File: config.mk
export PLATFORM = asap7
export DESIGN_NAME = mips_multicycle_control_flat
export DESIGN_NICKNAME = d
export VERILOG_FILES = /design/src/rtl/mips_multicycle_control_if.sv /design/src/rtl/mips_multicycle_control.sv /design/src/flat_wrapper.sv
export SDC_FILE = /design/constraint.sdc
export NUM_CORES = 1
export LEC_CHECK = 0
export ABC_AREA = 1
export BUFFER_PORTS_ARGS = -buffer_cell BUFx2_ASAP7_75t_R
export CORE_ASPECT_RATIO = 0.9
export CORE_MARGIN = 1.5
export CORE_UTILIZATION = 52
export CORNER = BC
export CTS_BUF_LIST = BUFx4_ASAP7_75t_R BUFx8_ASAP7_75t_R
export DETAILED_ROUTE_END_ITERATION = 6
export PLACE_DENSITY = 0.8
export SLEW_MARGIN = 20
export SYNTH_ARGS = -nofsm -noshare
export SYNTH_HDL_FRONTEND = slang
export SYNTH_SLANG_ARGS = --single-unit
File: constraint.sdc
# times in ps, capacitances in fF
create_clock -name clk -period 200 [get_ports clk]
set_input_delay 20 -clock clk [delete_from_list [all_inputs] [get_ports clk]]
set_output_delay 20 -clock clk [all_outputs]
set_load 1 [all_outputs]
File: src/rtl/mips_multicycle_control_if.sv
// Control bus between the multi-cycle MIPS control FSM and the datapath.
// Latency: none, this is wiring only; the FSM drives the controls from its state register.
// Backpressure: mem_ready from memory stalls the FSM in FETCH/MEM_RD/MEM_WR.
interface mips_multicycle_control_if #(
  parameter int CNT_W = 16
);
  logic [5:0]       opcode;
  logic             mem_ready;
  logic             pc_write;
  logic             pc_write_cond;
  logic             i_or_d;
  logic             mem_read;
  logic             mem_write;
  logic             ir_write;
  logic             mem_to_reg;
  logic             reg_dst;
  logic             reg_write;
  logic             alu_src_a;
  logic [1:0]       alu_src_b;
  logic [1:0]       alu_op;
  logic [1:0]       pc_source;
  logic             illegal_op;
  logic [CNT_W-1:0] instr_count;

  // Control side: consumes opcode/mem_ready, drives datapath enables.
  modport master (
    input  opcode, mem_ready,
    output pc_write, pc_write_cond, i_or_d, mem_read, mem_write, ir_write,
           mem_to_reg, reg_dst, reg_write, alu_src_a, alu_src_b, alu_op,
           pc_source, illegal_op, instr_count
  );

  // Datapath side: the mirror image.
  modport slave (
    output opcode, mem_ready,
    input  pc_write, pc_write_cond, i_or_d, mem_read, mem_write, ir_write,
           mem_to_reg, reg_dst, reg_write, alu_src_a, alu_src_b, alu_op,
           pc_source, illegal_op, instr_count
  );
endinterface

File: src/rtl/mips_multicycle_control.sv
// Multi-cycle MIPS main control FSM: FETCH/DECODE/EXEC/MEM/WB sequencing and retire counter.
// Latency: Moore outputs from the state register; 3-5 cycles per instruction plus memory waits.
// Backpressure: mem_ready low holds FETCH/MEM_RD/MEM_WR with requests stable. MIPS_ADDI_EN enables addi.
module mips_multicycle_control #(
  parameter bit USE_MEM_READY = 1'b1,
  parameter int CNT_W         = 16
) (
  input logic                         clk,
  input logic                         rst_n,
  mips_multicycle_control_if.master   bus
);

  typedef enum logic [3:0] {
    S_FETCH    = 4'd0,
    S_DECODE   = 4'd1,
    S_MEM_ADDR = 4'd2,
    S_MEM_RD   = 4'd3,
    S_MEM_WB   = 4'd4,
    S_MEM_WR   = 4'd5,
    S_R_EXEC   = 4'd6,
    S_R_WB     = 4'd7,
    S_BRANCH   = 4'd8,
    S_JUMP     = 4'd9,
    S_ADDI_EX  = 4'd10,
    S_ADDI_WB  = 4'd11
  } state_t;

  typedef struct packed {
    logic       pc_write;
    logic       pc_write_cond;
    logic       i_or_d;
    logic       mem_read;
    logic       mem_write;
    logic       ir_write;
    logic       mem_to_reg;
    logic       reg_dst;
    logic       reg_write;
    logic       alu_src_a;
    logic [1:0] alu_src_b;
    logic [1:0] alu_op;
    logic [1:0] pc_source;
    logic       illegal_op;
  } ctl_t;

  localparam logic [5:0] OP_RTYPE = 6'h00;
  localparam logic [5:0] OP_J     = 6'h02;
  localparam logic [5:0] OP_BEQ   = 6'h04;
  localparam logic [5:0] OP_ADDI  = 6'h08;
  localparam logic [5:0] OP_LW    = 6'h23;
  localparam logic [5:0] OP_SW    = 6'h2B;

  state_t           state_q, state_d;
  logic [5:0]       opcode_q, opcode_d;
  logic [CNT_W-1:0] count_q, count_d;
  ctl_t             ctl_c, ctl_o;
  logic             rdy;
  logic             retire;

  // With USE_MEM_READY off, memory is assumed to complete every cycle.
  assign rdy = USE_MEM_READY ? bus.mem_ready : 1'b1;

  // Next-state, Moore output decode and retire detection.
  always_comb begin
    state_d  = state_q;
    opcode_d = opcode_q;
    ctl_c    = '0;
    retire   = 1'b0;
    case (state_q)
      S_FETCH: begin
        ctl_c.mem_read  = 1'b1;
        ctl_c.alu_src_b = 2'b01;
        if (rdy) begin
          ctl_c.ir_write = 1'b1;
          ctl_c.pc_write = 1'b1;
          state_d        = S_DECODE;
        end
      end
      S_DECODE: begin
        ctl_c.alu_src_b = 2'b11;
        // Latch the opcode so later IR changes cannot redirect this instruction.
        opcode_d = bus.opcode;
        case (bus.opcode)
          OP_RTYPE:     state_d = S_R_EXEC;
          OP_LW, OP_SW: state_d = S_MEM_ADDR;
          OP_BEQ:       state_d = S_BRANCH;
          OP_J:         state_d = S_JUMP;
`ifdef MIPS_ADDI_EN
          OP_ADDI:      state_d = S_ADDI_EX;
`endif
          default: begin
            ctl_c.illegal_op = 1'b1;
            state_d          = S_FETCH;
          end
        endcase
      end
      S_MEM_ADDR: begin
        ctl_c.alu_src_a = 1'b1;
        ctl_c.alu_src_b = 2'b10;
        state_d = (opcode_q == OP_SW) ? S_MEM_WR : S_MEM_RD;
      end
      S_MEM_RD: begin
        ctl_c.mem_read = 1'b1;
        ctl_c.i_or_d   = 1'b1;
        if (rdy) state_d = S_MEM_WB;
      end
      S_MEM_WB: begin
        ctl_c.reg_write  = 1'b1;
        ctl_c.mem_to_reg = 1'b1;
        retire  = 1'b1;
        state_d = S_FETCH;
      end
      S_MEM_WR: begin
        ctl_c.mem_write = 1'b1;
        ctl_c.i_or_d    = 1'b1;
        if (rdy) begin
          retire  = 1'b1;
          state_d = S_FETCH;
        end
      end
      S_R_EXEC: begin
        ctl_c.alu_src_a = 1'b1;
        ctl_c.alu_op    = 2'b10;
        state_d = S_R_WB;
      end
      S_R_WB: begin
        ctl_c.reg_write = 1'b1;
        ctl_c.reg_dst   = 1'b1;
        retire  = 1'b1;
        state_d = S_FETCH;
      end
      S_BRANCH: begin
        ctl_c.alu_src_a     = 1'b1;
        ctl_c.alu_op        = 2'b01;
        ctl_c.pc_write_cond = 1'b1;
        ctl_c.pc_source     = 2'b01;
        retire  = 1'b1;
        state_d = S_FETCH;
      end
      S_JUMP: begin
        ctl_c.pc_write  = 1'b1;
        ctl_c.pc_source = 2'b10;
        retire  = 1'b1;
        state_d = S_FETCH;
      end
`ifdef MIPS_ADDI_EN
      S_ADDI_EX: begin
        ctl_c.alu_src_a = 1'b1;
        ctl_c.alu_src_b = 2'b10;
        state_d = S_ADDI_WB;
      end
      S_ADDI_WB: begin
        ctl_c.reg_write = 1'b1;
        retire  = 1'b1;
        state_d = S_FETCH;
      end
`endif
      // Unused codes recover to FETCH with all controls low.
      default: state_d = S_FETCH;
    endcase
    count_d = retire ? count_q + CNT_W'(1) : count_q;
  end

  // State, captured opcode and retire counter; reset wins over any pending retire.
  always_ff @(posedge clk) begin
    if (!rst_n) begin
      state_q  <= S_FETCH;
      opcode_q <= '0;
      count_q  <= '0;
    end else begin
      state_q  <= state_d;
      opcode_q <= opcode_d;
      count_q  <= count_d;
    end
  end

  // While reset is held every output, including the counter, reads zero.
  assign ctl_o = rst_n ? ctl_c : '0;

  assign bus.pc_write      = ctl_o.pc_write;
  assign bus.pc_write_cond = ctl_o.pc_write_cond;
  assign bus.i_or_d        = ctl_o.i_or_d;
  assign bus.mem_read      = ctl_o.mem_read;
  assign bus.mem_write     = ctl_o.mem_write;
  assign bus.ir_write      = ctl_o.ir_write;
  assign bus.mem_to_reg    = ctl_o.mem_to_reg;
  assign bus.reg_dst       = ctl_o.reg_dst;
  assign bus.reg_write     = ctl_o.reg_write;
  assign bus.alu_src_a     = ctl_o.alu_src_a;
  assign bus.alu_src_b     = ctl_o.alu_src_b;
  assign bus.alu_op        = ctl_o.alu_op;
  assign bus.pc_source     = ctl_o.pc_source;
  assign bus.illegal_op    = ctl_o.illegal_op;
  assign bus.instr_count   = rst_n ? count_q : '0;

endmodule

File: src/flat_wrapper.sv
// flat-port wrapper written by rule: the top's interface ports become plain ports
module mips_multicycle_control_flat 
#(
  parameter bit USE_MEM_READY = 1'b1,
  parameter int CNT_W         = 16
)
  (clk, rst_n, bus_opcode, bus_mem_ready, bus_pc_write, bus_pc_write_cond, bus_i_or_d, bus_mem_read, bus_mem_write, bus_ir_write, bus_mem_to_reg, bus_reg_dst, bus_reg_write, bus_alu_src_a, bus_alu_src_b, bus_alu_op, bus_pc_source, bus_illegal_op, bus_instr_count);
  mips_multicycle_control_if #(.CNT_W(CNT_W)) bus_i ();
  input logic clk;
  input logic rst_n;
  input wire logic [$bits(bus_i.opcode)-1:0] bus_opcode;
  input wire logic [$bits(bus_i.mem_ready)-1:0] bus_mem_ready;
  output wire logic [$bits(bus_i.pc_write)-1:0] bus_pc_write;
  output wire logic [$bits(bus_i.pc_write_cond)-1:0] bus_pc_write_cond;
  output wire logic [$bits(bus_i.i_or_d)-1:0] bus_i_or_d;
  output wire logic [$bits(bus_i.mem_read)-1:0] bus_mem_read;
  output wire logic [$bits(bus_i.mem_write)-1:0] bus_mem_write;
  output wire logic [$bits(bus_i.ir_write)-1:0] bus_ir_write;
  output wire logic [$bits(bus_i.mem_to_reg)-1:0] bus_mem_to_reg;
  output wire logic [$bits(bus_i.reg_dst)-1:0] bus_reg_dst;
  output wire logic [$bits(bus_i.reg_write)-1:0] bus_reg_write;
  output wire logic [$bits(bus_i.alu_src_a)-1:0] bus_alu_src_a;
  output wire logic [$bits(bus_i.alu_src_b)-1:0] bus_alu_src_b;
  output wire logic [$bits(bus_i.alu_op)-1:0] bus_alu_op;
  output wire logic [$bits(bus_i.pc_source)-1:0] bus_pc_source;
  output wire logic [$bits(bus_i.illegal_op)-1:0] bus_illegal_op;
  output wire logic [$bits(bus_i.instr_count)-1:0] bus_instr_count;
  assign bus_i.opcode = bus_opcode;
  assign bus_i.mem_ready = bus_mem_ready;
  assign bus_pc_write = bus_i.pc_write;
  assign bus_pc_write_cond = bus_i.pc_write_cond;
  assign bus_i_or_d = bus_i.i_or_d;
  assign bus_mem_read = bus_i.mem_read;
  assign bus_mem_write = bus_i.mem_write;
  assign bus_ir_write = bus_i.ir_write;
  assign bus_mem_to_reg = bus_i.mem_to_reg;
  assign bus_reg_dst = bus_i.reg_dst;
  assign bus_reg_write = bus_i.reg_write;
  assign bus_alu_src_a = bus_i.alu_src_a;
  assign bus_alu_src_b = bus_i.alu_src_b;
  assign bus_alu_op = bus_i.alu_op;
  assign bus_pc_source = bus_i.pc_source;
  assign bus_illegal_op = bus_i.illegal_op;
  assign bus_instr_count = bus_i.instr_count;
  mips_multicycle_control #(.USE_MEM_READY(USE_MEM_READY), .CNT_W(CNT_W)) u_core (.clk(clk), .rst_n(rst_n), .bus(bus_i));
endmodule
==> results of run 1 <==
-- final cells by class --
type,count,area share (%)
Timing Repair Buffer,71,17.5
Sequential cell,26,22.2
Tap cell,50,4.25
Multi-Input combinational cell,164,50.6
Inverter,34,4.63
Clock buffer,3,0.892
-- cells by family (layout without fill, tap and decap cells) --
| kind of cell | after synthesis | count (layout) |
|---|---|---|
| AO/OA/AOI/OAI | 53 | 53 |
| AND/OR/NAND/NOR | 108 | 108 |
| buffers and inverters | 47 | 108 |
| flip-flops | 26 | 26 |
| XOR/XNOR | 3 | 3 |
-- worst max-delay path, cell delays in order, from the launching register on --
cell      delay [ps]
DFFHQNx1          42
BUFx3             17
AND2x4            16
INVx2              5
NOR2x1            10
AND4x1            22
AND2x2            14
BUFx3             12
-- worst min path at each step --
stage | cells after the start | to | slack (ps)
2_1_floorplan | 1 | u_core.opcode_q[1] | 26
3_3_place_gp | 1 | u_core.opcode_q[4] | 36
3_5_place_dp | 1 | u_core.opcode_q[2] | 36
4_1_cts | 4 | u_core.opcode_q[2] | 6
5_1_grt | 4 | u_core.opcode_q[2] | 6
6_report | 4 | u_core.opcode_q[2] | 5
-- power by group through the flow --
stage	Combinational, W	Sequential [W]	Clock (W)
2_1_floorplan	0.000108	0.000228	0
3_3_place_gp	0.000125	0.000230	0
3_5_place_dp	0.000126	0.000231	0
4_1_cts	0.000133	0.000223	0.0000953
5_1_grt	0.000157	0.000224	0.0000987
6_report	0.000151	0.000224	0.0000934
-- synthesized netlist by cell type, types with 4 or more instances --
cell type and instances:
NOR2x1 42, INVx1 31, DFFHQNx1 26, AOI21x1 21, NAND2x1 21, OAI21x1 13
AND3x1 12, BUFx2 9, OA21x2 9, AND2x2 8, AO21x1 7, NOR2x2 5
AND4x1 4, NAND2x2 4, NOR3x1 4
-- metal layers --
| metal | routed length, µm | GRT usage [%] |
|---|---|---|
| M3 | 242 | 11.7 |
| M5 | 17 | 1.65 |
| M6 | 0 | 0 |
| M7 | 0 | 0 |
| M4 | 48 | 1.89 |
| M2 | 219 | 14.1 |
-- state kept, by name (all words and copies together), names as in the netlist --
signal / cells
u_core.opcode_q: 6
u_core.count_q: 16
u_core.state_q: 4
-- metrics by stage --
| stage | std cells | hold slack [ps] | total power (W) |
|---|---|---|---|
| after floorplan | 237 | 25.6 | 0.000337 |
| after global placement | 330 | 35.8 | 0.000356 |
| after detailed placement | 330 | 36.2 | 0.000357 |
| after CTS | 340 | 5.54 | 0.000451 |
| after global routing | 348 | 6.19 | 0.000480 |
| final | 348 | 5.39 | 0.000468 |
-- repair_timing --
item,in CTS,in global routing
endpoints found under the setup margin,3,11
setup buffers,4,8
endpoints found under the hold margin,3,0
hold buffers,3,0
pin swaps,1,6
resized for setup,6,14
==> impl_metrics.env, run 1 <==
export IMPL_cts_buffers=3
export IMPL_switchingPower_w=0.000148
export IMPL_p_per_area_mw_per_mm2=13600
export IMPL_syn_avg_cell_area_um2=0.116
export IMPL_status="finished, final reports clean"
export IMPL_io_pins=42
export IMPL_area_growth_pct=24.7
export IMPL_num_rows=25
export IMPL_first_pass_iters=3
export IMPL_synth_warnings=1
export IMPL_critPathArrivalTime_ps=179
export IMPL_slew_headroom_pct=76.0
export IMPL_seqPwrFrac_pct=47.8
export IMPL_viasPerCell=6.11
export IMPL_p_sw_share_pct=31.7
export IMPL_setup_tns_ps=0
export IMPL_dp_hpwl_um=436
export IMPL_grt_usage_pct=6.04
export IMPL_startpoint="u_core.state_q[3]"
export IMPL_wire_per_inst_um=1.52
export IMPL_report_final_hold_viol_count=0
export IMPL_path_max_fanout=4
export IMPL_design_area_um2=34.3
export IMPL_p_clk_share_pct=19.9
export IMPL_grt_pass1_wl_um=849
export IMPL_synthDistinctLibCells=31
export IMPL_setup_slack_ps=1.50
export IMPL_final_common_cell="BUFx2"
export IMPL_dieWidth_um=10.7
export IMPL_synth_fa_ha_area_share_pct=0
export IMPL_drcViolationCount=0
export IMPL_h_tree_depth=1
export IMPL_die_area_um2=106
export IMPL_synthFlopType="DFFHQNx1"
export IMPL_drt_iter0_drc=43
export IMPL_grt_max_degree=14
export IMPL_final_util_pct=66.8
export IMPL_maxCapViolCount=0
export IMPL_async_reset_ff_share_pct=0
export IMPL_dp_slack_ps=-1.64
export IMPL_cts_tree="done"
export IMPL_synthesis_area_um2=27.5
export IMPL_clockBufferDepth=2
export IMPL_p_leak_nw=22.5
export IMPL_yosysTopAreaCell="DFFHQNx1"
export IMPL_final_cell_mix="BUFx2, NOR2x1, INVx1"
export IMPL_cp_endpoint="bus_illegal_op"
export IMPL_r2r_setup_slack_ps=2
export IMPL_fin_crit_sh_pct=99.2
export IMPL_synth_xor_area_share_pct=1.80
export IMPL_die_h_um=9.90
export IMPL_power_internal_w=0.000320
export IMPL_rsz0062_at_grt="yes"
export IMPL_fillers=288
export IMPL_reg2regPathDepth=11
export IMPL_grt_pass1_vias=1945
export IMPL_ir_worst_vdd_mv=4.68
export IMPL_setup_violations=0
export IMPL_synth_simple_gate_area_share_pct=38.9
export IMPL_synth_comb_area_leader="simple AND/OR/NAND/NOR gates"
export IMPL_maxSlewViolCount=0
export IMPL_clkSinkCount=26
export IMPL_coreArea_um2=51.4
export IMPL_worst_slew_pin_slew_ps=76.7
export IMPL_required_ps=180
export IMPL_min_period_ps=198
export IMPL_drtAntennaViolNets=0
export IMPL_ys_seq_elements=26
export IMPL_hold_start="bus_opcode[2]"
export IMPL_hold_class="input pin to register"
export IMPL_multi_input_area_um2=17.4
export IMPL_num_vias=2127
export IMPL_clock_latency_ps=40
export IMPL_r2r_start="u_core.state_q[3]"
export IMPL_drt_wl_total_um=528
export IMPL_antenna_cells=0
export IMPL_synthCells=237
export IMPL_place_area_um2=32.1
export IMPL_fin_skew_ps=1.85
export IMPL_synth_top_area_share_pct=27.5
export IMPL_overflow=0
export IMPL_yosys_top_cells_area="DFFHQNx1, NOR2x1, AOI21x1"
export IMPL_drive_gt1_share_pct=39.9
export IMPL_cts_root_buf="BUFx4"
export IMPL_gp_congestion=0.534
export IMPL_portBuffers=41
export IMPL_power_frac_comb_pct=32.3
export IMPL_finalNetCount=309
export IMPL_synth_compound_area_share_pct=21.4
export IMPL_start_kind="register"
export IMPL_ys_seq_area_share_pct=27.5
export IMPL_syn_nets=246
export IMPL_register_area_um2=7.63
export IMPL_r2r_end="u_core.count_q[9]"
export IMPL_timing_fmax_ghz=5.04
export IMPL_start_util_pct=53.6
export IMPL_worstSetupPathType="register to output pin"
export IMPL_clkTransAtPathRegs_ps=19
export IMPL_cp_end_kind="output pin"
No activity file was read; power rests on OpenSTA's default activity.
==> run 2, diff against run 1 <==
--- a/config.mk
+++ b/config.mk
@@ -14,6 +14,7 @@
 export CTS_BUF_LIST = BUFx4_ASAP7_75t_R BUFx8_ASAP7_75t_R
 export DETAILED_ROUTE_END_ITERATION = 6
 export PLACE_DENSITY = 0.8
+export REMOVE_ABC_BUFFERS = 1
 export SLEW_MARGIN = 20
 export SYNTH_ARGS = -nofsm -noshare
 export SYNTH_HDL_FRONTEND = slang
==> run 2 against run 1 <==
Power increased by 2.9%. Setup slack worse by 1.1 ps. Via count down 2.0%. Combinational power is 3% higher. Fmax shrank 0.53%. Non-clock buffer count is 4 higher. Core utilization increased by 0.37 points. Critical path type unchanged.
==> impl_metrics.env, run 2 (synthesis gave the netlist of run 1 again) <==
export IMPL_status="finished, final reports clean"
export IMPL_num_rows=25
export IMPL_placed_cells=329
export IMPL_clkTransAtPathRegs_ps=21
export IMPL_start_kind="register"
export IMPL_fin_skew_ps=1.89
export IMPL_required_ps=180
export IMPL_grtUsagem4_pct=1.43
export IMPL_p_leak_nw=22.7
export IMPL_num_vias=2085
export IMPL_worstSetupPathType="register to output pin"
export IMPL_min_period_ps=200
export IMPL_grtUsagem3_pct=12.0
export IMPL_h_tree_depth=1
export IMPL_die_area_um2=106
export IMPL_gp_congestion=0.550
export IMPL_top_usage_layer="M2"
export IMPL_top_regs="u_core.count_q (16), u_core.opcode_q (6), u_core.state_q (4)"
export IMPL_io_pins=42
export IMPL_setup_violations=0
export IMPL_first_pass_iters=2
export IMPL_hold_end="u_core.count_q[7]"
export IMPL_use_m2_pct=14.0
export IMPL_fin_crit_sh_pct=99.8
export IMPL_grt_pass1_vias=1969
export IMPL_r2r_start="u_core.state_q[2]"
export IMPL_largest_reg_flops=16
export IMPL_timing_fmax_ghz=5.01
export IMPL_r2r_setup_slack_ps=5
export IMPL_maxSlewViolCount=0
export IMPL_maxCapViolCount=0
export IMPL_regMostFlops="u_core.count_q"
export IMPL_hold_class="input pin to register"
export IMPL_hold_start="rst_n"
export IMPL_grt_pass1_wl_um=844
export IMPL_cp_slowest_cell="DFFHQNx2"
export IMPL_portBuffers=41
export IMPL_reg2regPathDepth=9
export IMPL_area_growth_pct=25.4
export IMPL_cpPeakStageDelay_ps=55
export IMPL_p_per_area_mw_per_mm2=13900
export IMPL_place_area_um2=32.0
export IMPL_die_h_um=9.90
export IMPL_final_cell_mix="BUFx2, NOR2x1, BUFx3"
export IMPL_drt_iter0_drc=21
export IMPL_design_area_um2=34.5
export IMPL_worst_slew_pin_slew_ps=46.3
export IMPL_drt_wl_total_um=539
export IMPL_finalNetCount=313
export IMPL_coreArea_um2=51.4
export IMPL_drtAntennaViolNets=0
export IMPL_clock_latency_ps=41
export IMPL_whs_ps=3.79
export IMPL_cp_end_kind="output pin"
export IMPL_crit_chain="BUFx4f -> AND3x4 -> NAND2x1 -> NOR2x1 -> BUFx2"
export IMPL_cts_root_buf="BUFx4"
export IMPL_grt_max_degree=29
export IMPL_final_common_cell="BUFx2"
export IMPL_final_cells=353
export IMPL_clockBufferDepth=2
export IMPL_slew_headroom_pct=85.5
export IMPL_ir_worst_vdd_mv=3.56
export IMPL_start_util_pct=53.6
export IMPL_viasPerCell=5.91
export IMPL_overflow=0
export IMPL_cts_buffers=3
export IMPL_critPathArrivalTime_ps=180
export IMPL_setup_tns_ps=0
export IMPL_antenna_cells=0
export IMPL_drive_gt1_share_pct=41.3
export IMPL_path_max_fanout=6
export IMPL_grt_usage_pct=6.07
export IMPL_r2r_end="u_core.count_q[4]"
export IMPL_holdPathStages=3
export IMPL_setup_slack_ps=0.442
export IMPL_drcViolationCount=0
export IMPL_dp_hpwl_um=413
export IMPL_dieWidth_um=10.7
export IMPL_dp_slack_ps=-4.56
export IMPL_cts_tree="done"
export IMPL_report_final_hold_viol_count=0
export IMPL_rsz0062_at_grt="yes"
export IMPL_clkSinkCount=26
export IMPL_fillers=272
export IMPL_wire_per_inst_um=1.53
==> run 2: changes by cell type in the layout (fill, tap and decap cells not counted) <==
cell,before,now
BUFx3,20,28
BUFx6f,6,3
INVx1,28,26
INVx2,5,7
BUFx4f,2,1
INVx3,1,2
NAND2x1,20,21
NAND2x2,5,4
==> run 2: final cells by class <==
type	count	area (µm²)	share of cell area, %
Timing Repair Buffer	75	6.14	17.8
Sequential cell	26	7.63	22.1
Clock buffer	3	0.306	0.887
Inverter	34	1.62	4.69
Clock inverter	1	0.0729	0.211
Tap cell	50	1.46	4.22
Multi-Input combinational cell	164	17.3	50.1
==> run 2: worst max-delay path by stage <==
stage | startpoint | end | slack, ps
2_1_floorplan | u_core.state_q[1] | u_core.count_q[10] | -0.6
4_1_cts | u_core.state_q[2] | bus_illegal_op | 0.009
6_report | u_core.state_q[0] | bus_alu_op[1] | 0.4
5_1_grt | u_core.state_q[2] | bus_illegal_op | -4
3_5_place_dp | u_core.state_q[1] | u_core.count_q[10] | -5
3_3_place_gp | u_core.state_q[1] | u_core.count_q[10] | -2
==> run 2: timing repair <==
item	4_1_cts	5_1_grt
setup buffers	7	10
hold endpoints to repair	3	0
hold buffers	3	0
endpoints found under the setup margin	10	14
gates resized for setup	7	9
pin swaps	1	5
gates cloned	0	0
==> run 2: worst max-delay path: cells and delay by family (launching register included) <==
kind | cells | cell delay (ps)
buffers and inverters | 2 | 37
DFF | 1 | 55
and+or+nand+nor | 3 | 45
==> run 2: metal layers <==
metal | wire [µm] | part of all wire, %
M4 | 32 | 5.9
M2 | 232 | 43
M6 | 0 | 0
M7 | 0 | 0
M3 | 253 | 47
M5 | 21 | 3.9
==> run 2: stage by stage <==
stage,util (%),power [W]
3_5_place_dp,62.2,0.000359
3_3_place_gp,62.2,0.000358
4_1_cts,65.0,0.000465
2_1_floorplan,-,0.000322
5_1_grt,67.2,0.000493
6_report,67.2,0.000482
==> run 2: where the power goes <==
| part | leakage [nW] | internal, W | switching (W) |
|---|---|---|---|
| logic | 18.0 | 0.0000722 | 0.0000840 |
| registers | 4.39 | 0.000213 | 0.00000893 |
| clock network | 0.277 | 0.0000392 | 0.0000640 |
| total | 22.7 | 0.000325 | 0.000157 |
